**src/rtl/srff_pkg.sv**
```systemverilog
// Shared encodings and defaults for the SR flag bank arbiter.
// Opcodes, FSM states and bank sizing live here.
package srff_pkg;

    localparam int NFLAG_DEF = 8;
    localparam int IDX_W_DEF = 3;

    typedef enum logic [1:0] {
        OP_NOP = 2'b00,
        OP_SET = 2'b01,
        OP_CLR = 2'b10,
        OP_TGL = 2'b11
    } op_e;

    typedef enum logic [1:0] {
        ST_IDLE   = 2'd0,
        ST_APPLY  = 2'd1,
        ST_SETTLE = 2'd2
    } state_e;

endpackage

```
**src/rtl/srff_bank_arbiter_if.sv**
```systemverilog
// Two-requester command bus for the SR flag bank.
// The requester side drives master, the arbiter uses slave.
interface srff_bank_arbiter_if #(
    parameter int IDX_W = srff_pkg::IDX_W_DEF
);
    import srff_pkg::*;

    logic             req0_valid;
    logic [1:0]       req0_op;
    logic [IDX_W-1:0] req0_idx;
    logic             req0_ready;

    logic             req1_valid;
    logic [1:0]       req1_op;
    logic [IDX_W-1:0] req1_idx;
    logic             req1_ready;

    modport master (
        output req0_valid, req0_op, req0_idx,
        input  req0_ready,
        output req1_valid, req1_op, req1_idx,
        input  req1_ready
    );

    modport slave (
        input  req0_valid, req0_op, req0_idx,
        output req0_ready,
        input  req1_valid, req1_op, req1_idx,
        output req1_ready
    );

endinterface

```
**src/rtl/srff_cell.sv**
```systemverilog
// One SR flip-flop flag cell with asynchronous active-low clear.
// s=r=0 holds; the bank never presents s=r=1.
module srff_cell (
    input  logic clk,
    input  logic rst,
    input  logic s,
    input  logic r,
    output logic q
);

    logic flag_q;

    always_ff @(posedge clk or negedge rst) begin
        if (!rst) begin
            flag_q <= 1'b0;
        end else if (s) begin
            flag_q <= 1'b1;
        end else if (r) begin
            flag_q <= 1'b0;
        end
    end

    assign q = flag_q;

endmodule

```
**src/rtl/srff_bank_arbiter.sv**
```systemverilog
// Round-robin arbiter feeding a bank of SR flag cells.
// One command per three cycles: IDLE accepts, APPLY writes, SETTLE reports.
module srff_bank_arbiter
    import srff_pkg::*;
#(
    parameter int NFLAG = NFLAG_DEF,
    parameter int IDX_W = IDX_W_DEF
) (
    input  logic               clk,
    input  logic               rst,
    srff_bank_arbiter_if.slave bus,
    output logic [NFLAG-1:0]   q,
    output logic               busy,
    output logic               done,
    output logic               err
);

    state_e           state_q, state_d;
    logic             ptr_q, ptr_d;
    op_e              op_q, op_d;
    logic [IDX_W-1:0] idx_q, idx_d;

    logic             idle;
    logic             gnt0;
    logic             gnt1;
    logic [NFLAG-1:0] s_vec;
    logic [NFLAG-1:0] r_vec;

    assign idle = (state_q == ST_IDLE);

    // ptr only breaks ties; a lone requester always wins
    assign gnt0 = bus.req0_valid & (~bus.req1_valid | ~ptr_q);
    assign gnt1 = bus.req1_valid & (~bus.req0_valid | ptr_q);

    assign bus.req0_ready = rst & idle & gnt0;
    assign bus.req1_ready = rst & idle & gnt1;

    always_comb begin
        state_d = state_q;
        ptr_d   = ptr_q;
        op_d    = op_q;
        idx_d   = idx_q;
        unique case (state_q)
            ST_IDLE: begin
                if (gnt0 | gnt1) begin
                    state_d = ST_APPLY;
                    ptr_d   = gnt0;
                    op_d    = gnt1 ? op_e'(bus.req1_op) : op_e'(bus.req0_op);
                    idx_d   = gnt1 ? bus.req1_idx : bus.req0_idx;
                end
            end
            ST_APPLY:  state_d = ST_SETTLE;
            ST_SETTLE: state_d = ST_IDLE;
            default:   state_d = ST_IDLE;
        endcase
    end

    always_ff @(posedge clk or negedge rst) begin
        if (!rst) begin
            state_q <= ST_IDLE;
            ptr_q   <= 1'b0;
            op_q    <= OP_NOP;
            idx_q   <= '0;
        end else begin
            state_q <= state_d;
            ptr_q   <= ptr_d;
            op_q    <= op_d;
            idx_q   <= idx_d;
        end
    end

    // TOGGLE drives exactly one of s/r from the current bit
    always_comb begin
        s_vec = '0;
        r_vec = '0;
        if (state_q == ST_APPLY) begin
            unique case (op_q)
                OP_SET: s_vec[idx_q] = 1'b1;
                OP_CLR: r_vec[idx_q] = 1'b1;
                OP_TGL: begin
                    s_vec[idx_q] = ~q[idx_q];
                    r_vec[idx_q] = q[idx_q];
                end
                default: ;
            endcase
        end
    end

    for (genvar i = 0; i < NFLAG; i++) begin : g_cell
        srff_cell u_cell (
            .clk (clk),
            .rst (rst),
            .s   (s_vec[i]),
            .r   (r_vec[i]),
            .q   (q[i])
        );
    end

    assign busy = ~idle;
    assign done = (state_q == ST_SETTLE);
    assign err  = done & (op_q == OP_NOP);

    a_no_sr: assert property (@(posedge clk) disable iff (!rst)
        (s_vec & r_vec) == '0);

endmodule

```
**src/flat_wrapper.sv**
```systemverilog
// flat-port wrapper written by rule: the top's interface ports become plain ports
module srff_bank_arbiter_flat import srff_pkg::*;
#(
    parameter int NFLAG = NFLAG_DEF,
    parameter int IDX_W = IDX_W_DEF
)
  (clk, rst, q, busy, done, err, bus_req0_valid, bus_req0_op, bus_req0_idx, bus_req0_ready, bus_req1_valid, bus_req1_op, bus_req1_idx, bus_req1_ready);
  srff_bank_arbiter_if #(.IDX_W(IDX_W)) bus_i ();
  input  logic clk;
  input  logic rst;
  output logic [NFLAG-1:0] q;
  output logic busy;
  output logic done;
  output logic err;
  input wire logic [$bits(bus_i.req0_valid)-1:0] bus_req0_valid;
  input wire logic [$bits(bus_i.req0_op)-1:0] bus_req0_op;
  input wire logic [$bits(bus_i.req0_idx)-1:0] bus_req0_idx;
  output wire logic [$bits(bus_i.req0_ready)-1:0] bus_req0_ready;
  input wire logic [$bits(bus_i.req1_valid)-1:0] bus_req1_valid;
  input wire logic [$bits(bus_i.req1_op)-1:0] bus_req1_op;
  input wire logic [$bits(bus_i.req1_idx)-1:0] bus_req1_idx;
  output wire logic [$bits(bus_i.req1_ready)-1:0] bus_req1_ready;
  assign bus_i.req0_valid = bus_req0_valid;
  assign bus_i.req0_op = bus_req0_op;
  assign bus_i.req0_idx = bus_req0_idx;
  assign bus_req0_ready = bus_i.req0_ready;
  assign bus_i.req1_valid = bus_req1_valid;
  assign bus_i.req1_op = bus_req1_op;
  assign bus_i.req1_idx = bus_req1_idx;
  assign bus_req1_ready = bus_i.req1_ready;
  srff_bank_arbiter #(.NFLAG(NFLAG), .IDX_W(IDX_W)) u_core (.clk(clk), .rst(rst), .bus(bus_i), .q(q), .busy(busy), .done(done), .err(err));
endmodule
```
**config.mk**
```make
export PLATFORM = ihp-sg13g2
export DESIGN_NAME = srff_bank_arbiter_flat
export DESIGN_NICKNAME = d
export VERILOG_FILES = /design/src/rtl/srff_pkg.sv /design/src/rtl/srff_bank_arbiter_if.sv /design/src/rtl/srff_cell.sv /design/src/rtl/srff_bank_arbiter.sv /design/src/flat_wrapper.sv
export SDC_FILE = /design/constraint.sdc
export NUM_CORES = 1
export LEC_CHECK = 0
export ABC_AREA = 1
export BUFFER_PORTS_ARGS = -buffer_cell sg13g2_buf_1
export CAP_MARGIN = 20
export CORE_AREA = 18 18 81 84
export CTS_CLUSTER_DIAMETER = 100
export DETAILED_ROUTE_END_ITERATION = 16
export DIE_AREA = 0 0 99 102
export PLACE_DENSITY = 0.76
export SLEW_MARGIN = 15
export SYNTH_ARGS = -nofsm -noshare
export SYNTH_HDL_FRONTEND = slang
export SYNTH_SLANG_ARGS = --single-unit
```
**constraint.sdc**
```tcl
create_clock -name clk -period 1.1 [get_ports clk]
set_clock_uncertainty 0.2 [all_clocks]
set_input_delay 0.33 -clock clk [delete_from_list [all_inputs] [get_ports clk]]
set_output_delay 0.33 -clock clk [all_outputs]
set_load 0.01 [all_outputs]
```
==> results.ini, run 1 <==
[placed_design]
dpl.hpwl_mm=2.93
place_congestion=0.567
io_buffers=26

[synth]
ys_ff_latch=16
netlist_instances=135
synth_area_mm2=0.00183
synth-seq-area-share_pct=42.9
ys_warn_count=1
synth.net_count=149
synth_cell_types=22
syn_avg_cell_area_um2=13.5

[clock_tree]
cts_max_level=2
clk_latency_ns=0.19
clk_path_buf_depth=2
numClockSinks=16
cts_tree=built
clk_pin_slew_worst_paths_ns=0.05
cts_buffers=5
root_buffer=buf_2

[outcome]
status=finished with violations
violations=negative setup slack

[critical_path]
r2r-end=u_core.g_cell[7].u_cell.q
startpoint=bus_req1_valid
arrival_ns=0.77
cp-start-kind=input port
rr_worst_depth=10
crit_fanout=2
rrSetupSlack_ns=-0.17
crit_type=in -> out
cp.required_ns=0.57
r2r-start=u_core.idx_q[0]
crit_path_end_kind=output pin

[min_path]
hp-class=reg -> reg
holdPathStages=2
hold_start=u_core.ptr_q
whs_endpoint=u_core.ptr_q

[global_route]
grt_pass1_wl_mm=6.45
grt_max_degree=9
use_metal2_pct=15.3
grt_usage_pct=5.84
grt_overflow=0
grt-busiest-layer=Metal2
use_metal4_pct=0.376
grt_pass1_vias=1087
antenna_found_initial=0
use_metal3_pct=8.44

[final_layout]
drive_gt1_share_pct=29.1
final_util_pct=61.1
nets=212
ff_latch_area_um2=800
area_growth_pct=34.1
diodes=0
multi_input_area_um2=885
fillers=230

[floorplanning]
initial_core_util_pct=45.6
num_tap_cells=0
die_area_mm2=0.0101
rows=17
die_y_um=102
die-width_um=99
ios=27
core_mm2=0.00401

[routing]
ant_nets=0
vias_per_cell=5.38
wire_per_inst_um=19.8
wl_mm=3.95
num_vias=1071
drtPass1Iterations=5
detail_route.drc_violations=0
drt_iter0_drc=85

[sta]
min_period_over_period_pct=118
max_slew.worst_pin.slew_ns=0.207
relSlewSlack_pct=91.8
drv_fanout=0
drv_slew=0
period_needed_ns=1.30
setup_tns_ns=-1.83
fmax_ghz=0.770
rsz0062_at_grt=true
setup_ws_ns=-0.199
hold_viol=0
setup_viol=13

[power]
ir_worst_vdd_mv=38.3
powerDensity_mw_per_mm2=1250
leakagePower_nw=110
power_w=0.00306

[flow_run]
drv_cap=0

==> metal layers <==
metal | wire length (um) | up-vias
Metal5 | 0 | -
Metal4 | 298 | 0
Metal3 | 1620 | 50
Metal2 | 2030 | 444
Metal1 | - | 577
==> flip-flops by register name, indices dropped and copies added (netlist names) <==
register	count
u_core.idx_q	3
u_core.ptr_q	1
u_core.g_cell.u_cell.q	8
u_core.state_q	2
u_core.op_q	2
==> cells by family after synthesis <==
group / Yosys count / synth area share (%)
AO/OA/AOI/OAI: 14 / 7.44
AND/OR/NAND/NOR: 80 / 38.1
buffers and inverters: 25 / 11.5
flip-flops: 16 / 42.9
==> metrics by stage <==
step | hold WS [ns] | worst slack (ns) | cells | instance area, um2
after floorplan | 0.0678 | -0.0630 | 135 | 1860
after global placement | 0.0794 | -0.201 | 180 | 2160
after detailed placement | 0.0852 | -0.242 | 180 | 2160
after CTS | 0.104 | -0.181 | 199 | 2380
after global routing | 0.0968 | -0.252 | 199 | 2450
final | 0.106 | -0.199 | 199 | 2450
==> where the power goes <==
| part | total, W | internal [W] | switching (W) |
|---|---|---|---|
| registers | 0.00138 | 0.00120 | 0.000183 |
| logic | 0.00142 | 0.000654 | 0.000769 |
| clock network | 0.000250 | 0.000120 | 0.000130 |
==> cells in the mapped netlist <==
| library cell | count | area [um2] |
|---|---|---|
| nand2_1 | 34 | 247 |
| nand3_1 | 17 | 154 |
| dfrbpq_1 | 16 | 784 |
| inv_1 | 10 | 54.4 |
| buf_1 | 9 | 65.3 |
| a21oi_1 | 6 | 54.4 |
| nor3_1 | 6 | 54.4 |
| a22oi_1 | 5 | 54.2 |
| nor2_1 | 5 | 36.3 |
| and2_1 | 4 | 36.3 |
| nor2_2 | 4 | 43.5 |
| inv_2 | 3 | 21.8 |
| o21ai_1 | 3 | 27.2 |
| nand2_2 | 2 | 21.8 |
| nand3b_1 | 2 | 25.4 |
| nand4_1 | 2 | 21.8 |
| nor3_2 | 2 | 32.7 |
| buf_16 | 1 | 45.4 |
| buf_2 | 1 | 9.07 |
| buf_4 | 1 | 14.5 |
| nor2b_2 | 1 | 12.7 |
| nor4_1 | 1 | 10.9 |
==> critical path: stages <==
cell and delay (ns):
buf_4 0.08, inv_8 0.02, a21oi_2 0.07, inv_2 0.05, nor3_2 0.10, buf_2 0.11
==> timing repair <==
| action | 4_1_cts | 5_1_grt |
|---|---|---|
| pin swaps | 8 | 7 |
| setup endpoints to repair | 13 | 19 |
| setup buffers | 11 | 5 |
| hold buffers | 0 | 0 |
| endpoints found under the hold margin | 0 | 0 |
| gates resized for setup | 19 | 14 |
==> layout by cell type, fill, tap and decap left out, types with 3 or more instances in the layout <==
cell / n
a21oi_1: 5
a22oi_1: 5
and2_1: 4
buf_1: 55
buf_2: 16
buf_8: 4
dfrbpq_1: 7
dfrbpq_2: 9
inv_1: 5
inv_2: 5
nand2_1: 29
nand2_2: 7
nand3_1: 17
nor2_2: 7
nor3_1: 5
nor3_2: 3
o21ai_1: 3
==> worst max-delay path by stage <==
stage	to	slack, ns	depth (start not counted)
2_1_floorplan	bus_req1_ready	-0.06	4
3_3_place_gp	bus_req1_ready	-0.20	6
3_5_place_dp	bus_req1_ready	-0.24	6
4_1_cts	bus_req1_ready	-0.18	5
5_1_grt	u_core.g_cell[7].u_cell.q	-0.25	11
6_report	bus_req1_ready	-0.20	6
==> area by class of cell <==
type,instances,area share [%]
repair buffers,68,23.9
multi-input cells,94,36.1
flip-flops and latches,16,32.7
clock buffers,8,2.74
inverters,13,4.52
No activity file was read; power rests on OpenSTA's default activity.
==> run 2: changes to the inputs <==
--- a/config.mk
+++ b/config.mk
@@ -12,7 +12,7 @@
 export CTS_CLUSTER_DIAMETER = 100
 export DETAILED_ROUTE_END_ITERATION = 16
 export DIE_AREA = 0 0 99 102
-export PLACE_DENSITY = 0.76
+export PLACE_DENSITY = 0.81
 export SLEW_MARGIN = 15
 export SYNTH_ARGS = -nofsm -noshare
 export SYNTH_HDL_FRONTEND = slang
==> run 2 against run 1 <==
The flow still finishes with violations (negative setup slack). Sequential power hardly changed. Final area grew 0.37%. Global-route usage up 0.23 points. Clock power about the same. Cell count rose by 2.5%. Utilization is 0.23 points higher. Sequential share of layout area is essentially flat.
==> results.ini, run 2 (synthesized netlist as in run 1, its figures left out) <==
[final_layout]
area_growth_pct=34.6
final_util_pct=61.3  ; +0.23 points
multi_input_area_um2=891  ; +0.61%
nets=217  ; +2.4%
final_cell_area_mm2=0.00246  ; +0.37%
diodes=0  ; unchanged
largest_reg_flops=8  ; unchanged
mostFrequentLayoutCell=buf_1
drive_gt1_share_pct=29.9  ; +0.76 points
ff_latch_area_um2=804  ; +0.45%
layoutNonFillerInstCount=204  ; +2.5%
fillers=225  ; -2.2%
most-common-layout-cells=59 x buf_1, 31 x nand2_1, 19 x buf_2, 17 x nand3_1, 11 x dfrbpq_2

[clock_tree]
clk_path_buf_depth=2  ; unchanged
cts_tree=built
clk_latency_ns=0.19  ; about the same
clk_pin_slew_worst_paths_ns=0.06  ; about the same
root_buffer=buf_2
numClockSinks=16  ; unchanged
cts_buffers=5  ; unchanged
cts_max_level=2  ; unchanged

[routing]
wire_per_inst_um=20.7  ; +4.2%
drt_iter0_drc=67  ; -21%
drtPass1Iterations=4  ; -1
detail_route.drc_violations=0  ; unchanged
ant_nets=0  ; unchanged
num_vias=1136  ; +6.1%
vias_per_cell=5.57  ; +3.5%
wl_mm=4.22  ; +6.8%

[placed_design]
dpl.hpwl_mm=3.08  ; +5.3%
io_buffers=26  ; unchanged
place_ws_ns=-0.212  ; +0.0297 ns
place_area_mm2=0.00216  ; about the same
place_congestion=0.535  ; -5.8%
dp.cells=179  ; -0.56%

[power]
comb_power_share_pct=46.4  ; -0.2 points
p_sw_w=0.00110  ; +1.5%
ir_worst_vdd_mv=13.0  ; -66%
p_clk_share_pct=8.3  ; about the same
internal_power_w=0.00194  ; -1.8%
switching_share_pct=36.2  ; +0.75 points
leakagePower_nw=109  ; -0.91%
powerDensity_mw_per_mm2=1240  ; -1.0%
p_seq_share_pct=45.3  ; about the same

[critical_path]
slowest_stage=buf_2
crit_buf_inv=4  ; unchanged
r2r-start=u_core.idx_q[2]
arrival_ns=0.76  ; about the same
rr_worst_depth=10  ; unchanged
crit_path_end_kind=output pin
cp.required_ns=0.57  ; about the same
max_stage_delay_ns=0.11  ; about the same
crit_type=in -> out
r2r-end=u_core.g_cell[0].u_cell.q
rrSetupSlack_ns=-0.13  ; +0.04 ns
crit_chain=buf_4 -> inv_8 -> a21oi_2 -> inv_2 -> nor3_2 -> buf_2
crit_fanout=2  ; unchanged
cp-start-kind=input port
critPathTopFamily=buffers and inverters

[sta]
fmax_ghz=0.778  ; +1.1%
period_needed_ns=1.29  ; -0.0143 ns
drv_fanout=0  ; unchanged
setup_ws_ns=-0.185  ; +0.0143 ns
setup_tns_ns=-1.43  ; +0.399 ns
rsz0062_at_grt=true
hold_viol=0  ; unchanged
setup_viol=13  ; unchanged
relSlewSlack_pct=91.2  ; -0.51 points
min_period_over_period_pct=117  ; -1.3 points
max_slew.worst_pin.slew_ns=0.220  ; +0.0129 ns
drv_slew=0  ; unchanged

[floorplanning]
ios=27  ; unchanged
core_mm2=0.00401  ; unchanged
initial_core_util_pct=45.6  ; unchanged
die_area_mm2=0.0101  ; unchanged
num_tap_cells=0  ; unchanged
die_y_um=102  ; unchanged
die-width_um=99  ; unchanged
rows=17  ; unchanged

[global_route]
antenna_found_initial=0  ; unchanged
grt_overflow=0  ; unchanged
grt_max_degree=9  ; unchanged
use_metal3_pct=9.14  ; +0.71 points
grt-busiest-layer=Metal2
grt_pass1_wl_mm=6.58  ; +2.0%
use_metal4_pct=0.799  ; +0.42 points
use_metal2_pct=15.0  ; -0.28 points
grt_usage_pct=6.07  ; +0.23 points
grt_pass1_vias=1134  ; +4.3%

[outcome]
violations=negative setup slack
status=finished with violations

[min_path]
holdPathStages=2  ; unchanged
hp-class=reg -> reg
hold_start=u_core.g_cell[7].u_cell.q
whs_endpoint=u_core.g_cell[7].u_cell.q

[flow_run]
drv_cap=0  ; unchanged

==> run 2: worst max path at each step <==
| stage | startpoint | end | cells past startpoint |
|---|---|---|---|
| after floorplan | bus_req1_valid | bus_req1_ready | 4 |
| after detailed placement | bus_req1_valid | bus_req1_ready | 6 |
| after CTS | u_core.ptr_q | bus_req1_ready | 5 |
| after global routing | u_core.ptr_q | bus_req1_ready | 5 |
| final | bus_req1_valid | bus_req1_ready | 6 |
| after global placement | bus_req1_valid | bus_req1_ready | 6 |
==> run 2: layer usage <==
metal   share of wire (%)  wire, um  up-vias
Metal3                 40      1700       64
Metal1                  -         -      589
Metal4                8.5       357        0
Metal2                 51      2160      483
Metal5                  0         0        -
==> run 2: metrics by stage <==
| stage | total power, W | hold slack (ns) |
|---|---|---|
| floorplan | 0.00213 | 0.0678 |
| global placement | 0.00245 | 0.0814 |
| detailed placement | 0.00251 | 0.0942 |
| CTS | 0.00290 | 0.100 |
| global route | 0.00326 | 0.0883 |
| finish | 0.00304 | 0.108 |
==> run 2: cell type report <==
class	count	area share, %
repair buffers	73	23.8
flip-flops and latches	16	32.7
multi-input cells	94	36.2
inverters	13	4.50
clock buffers	8	2.73
==> run 2: what timing repair did <==
item | CTS | global route
gates cloned | 0 | 0
pin swaps | 9 | 11
resized for setup | 19 | 17
setup endpoints to repair | 13 | 17
hold endpoints to repair | 0 | 0
hold buffers | 0 | 0
setup buffers | 11 | 6
==> run 2: power groups by stage <==
stage                     clock network (W)  registers [W]  logic (W)
after global placement                    0        0.00135    0.00110
after detailed placement                  0        0.00137    0.00114
after global routing               0.000293        0.00141    0.00156
after CTS                          0.000265        0.00135    0.00129
after floorplan                           0        0.00131   0.000820
final                              0.000253        0.00138    0.00141
==> run 2: worst register-to-register path: cells and delay by family, from the launching register on <==
kind | cells | stage delay, ns
buf+inv | 2 | 0.20
flops | 1 | 0.22
simple gates | 8 | 0.51
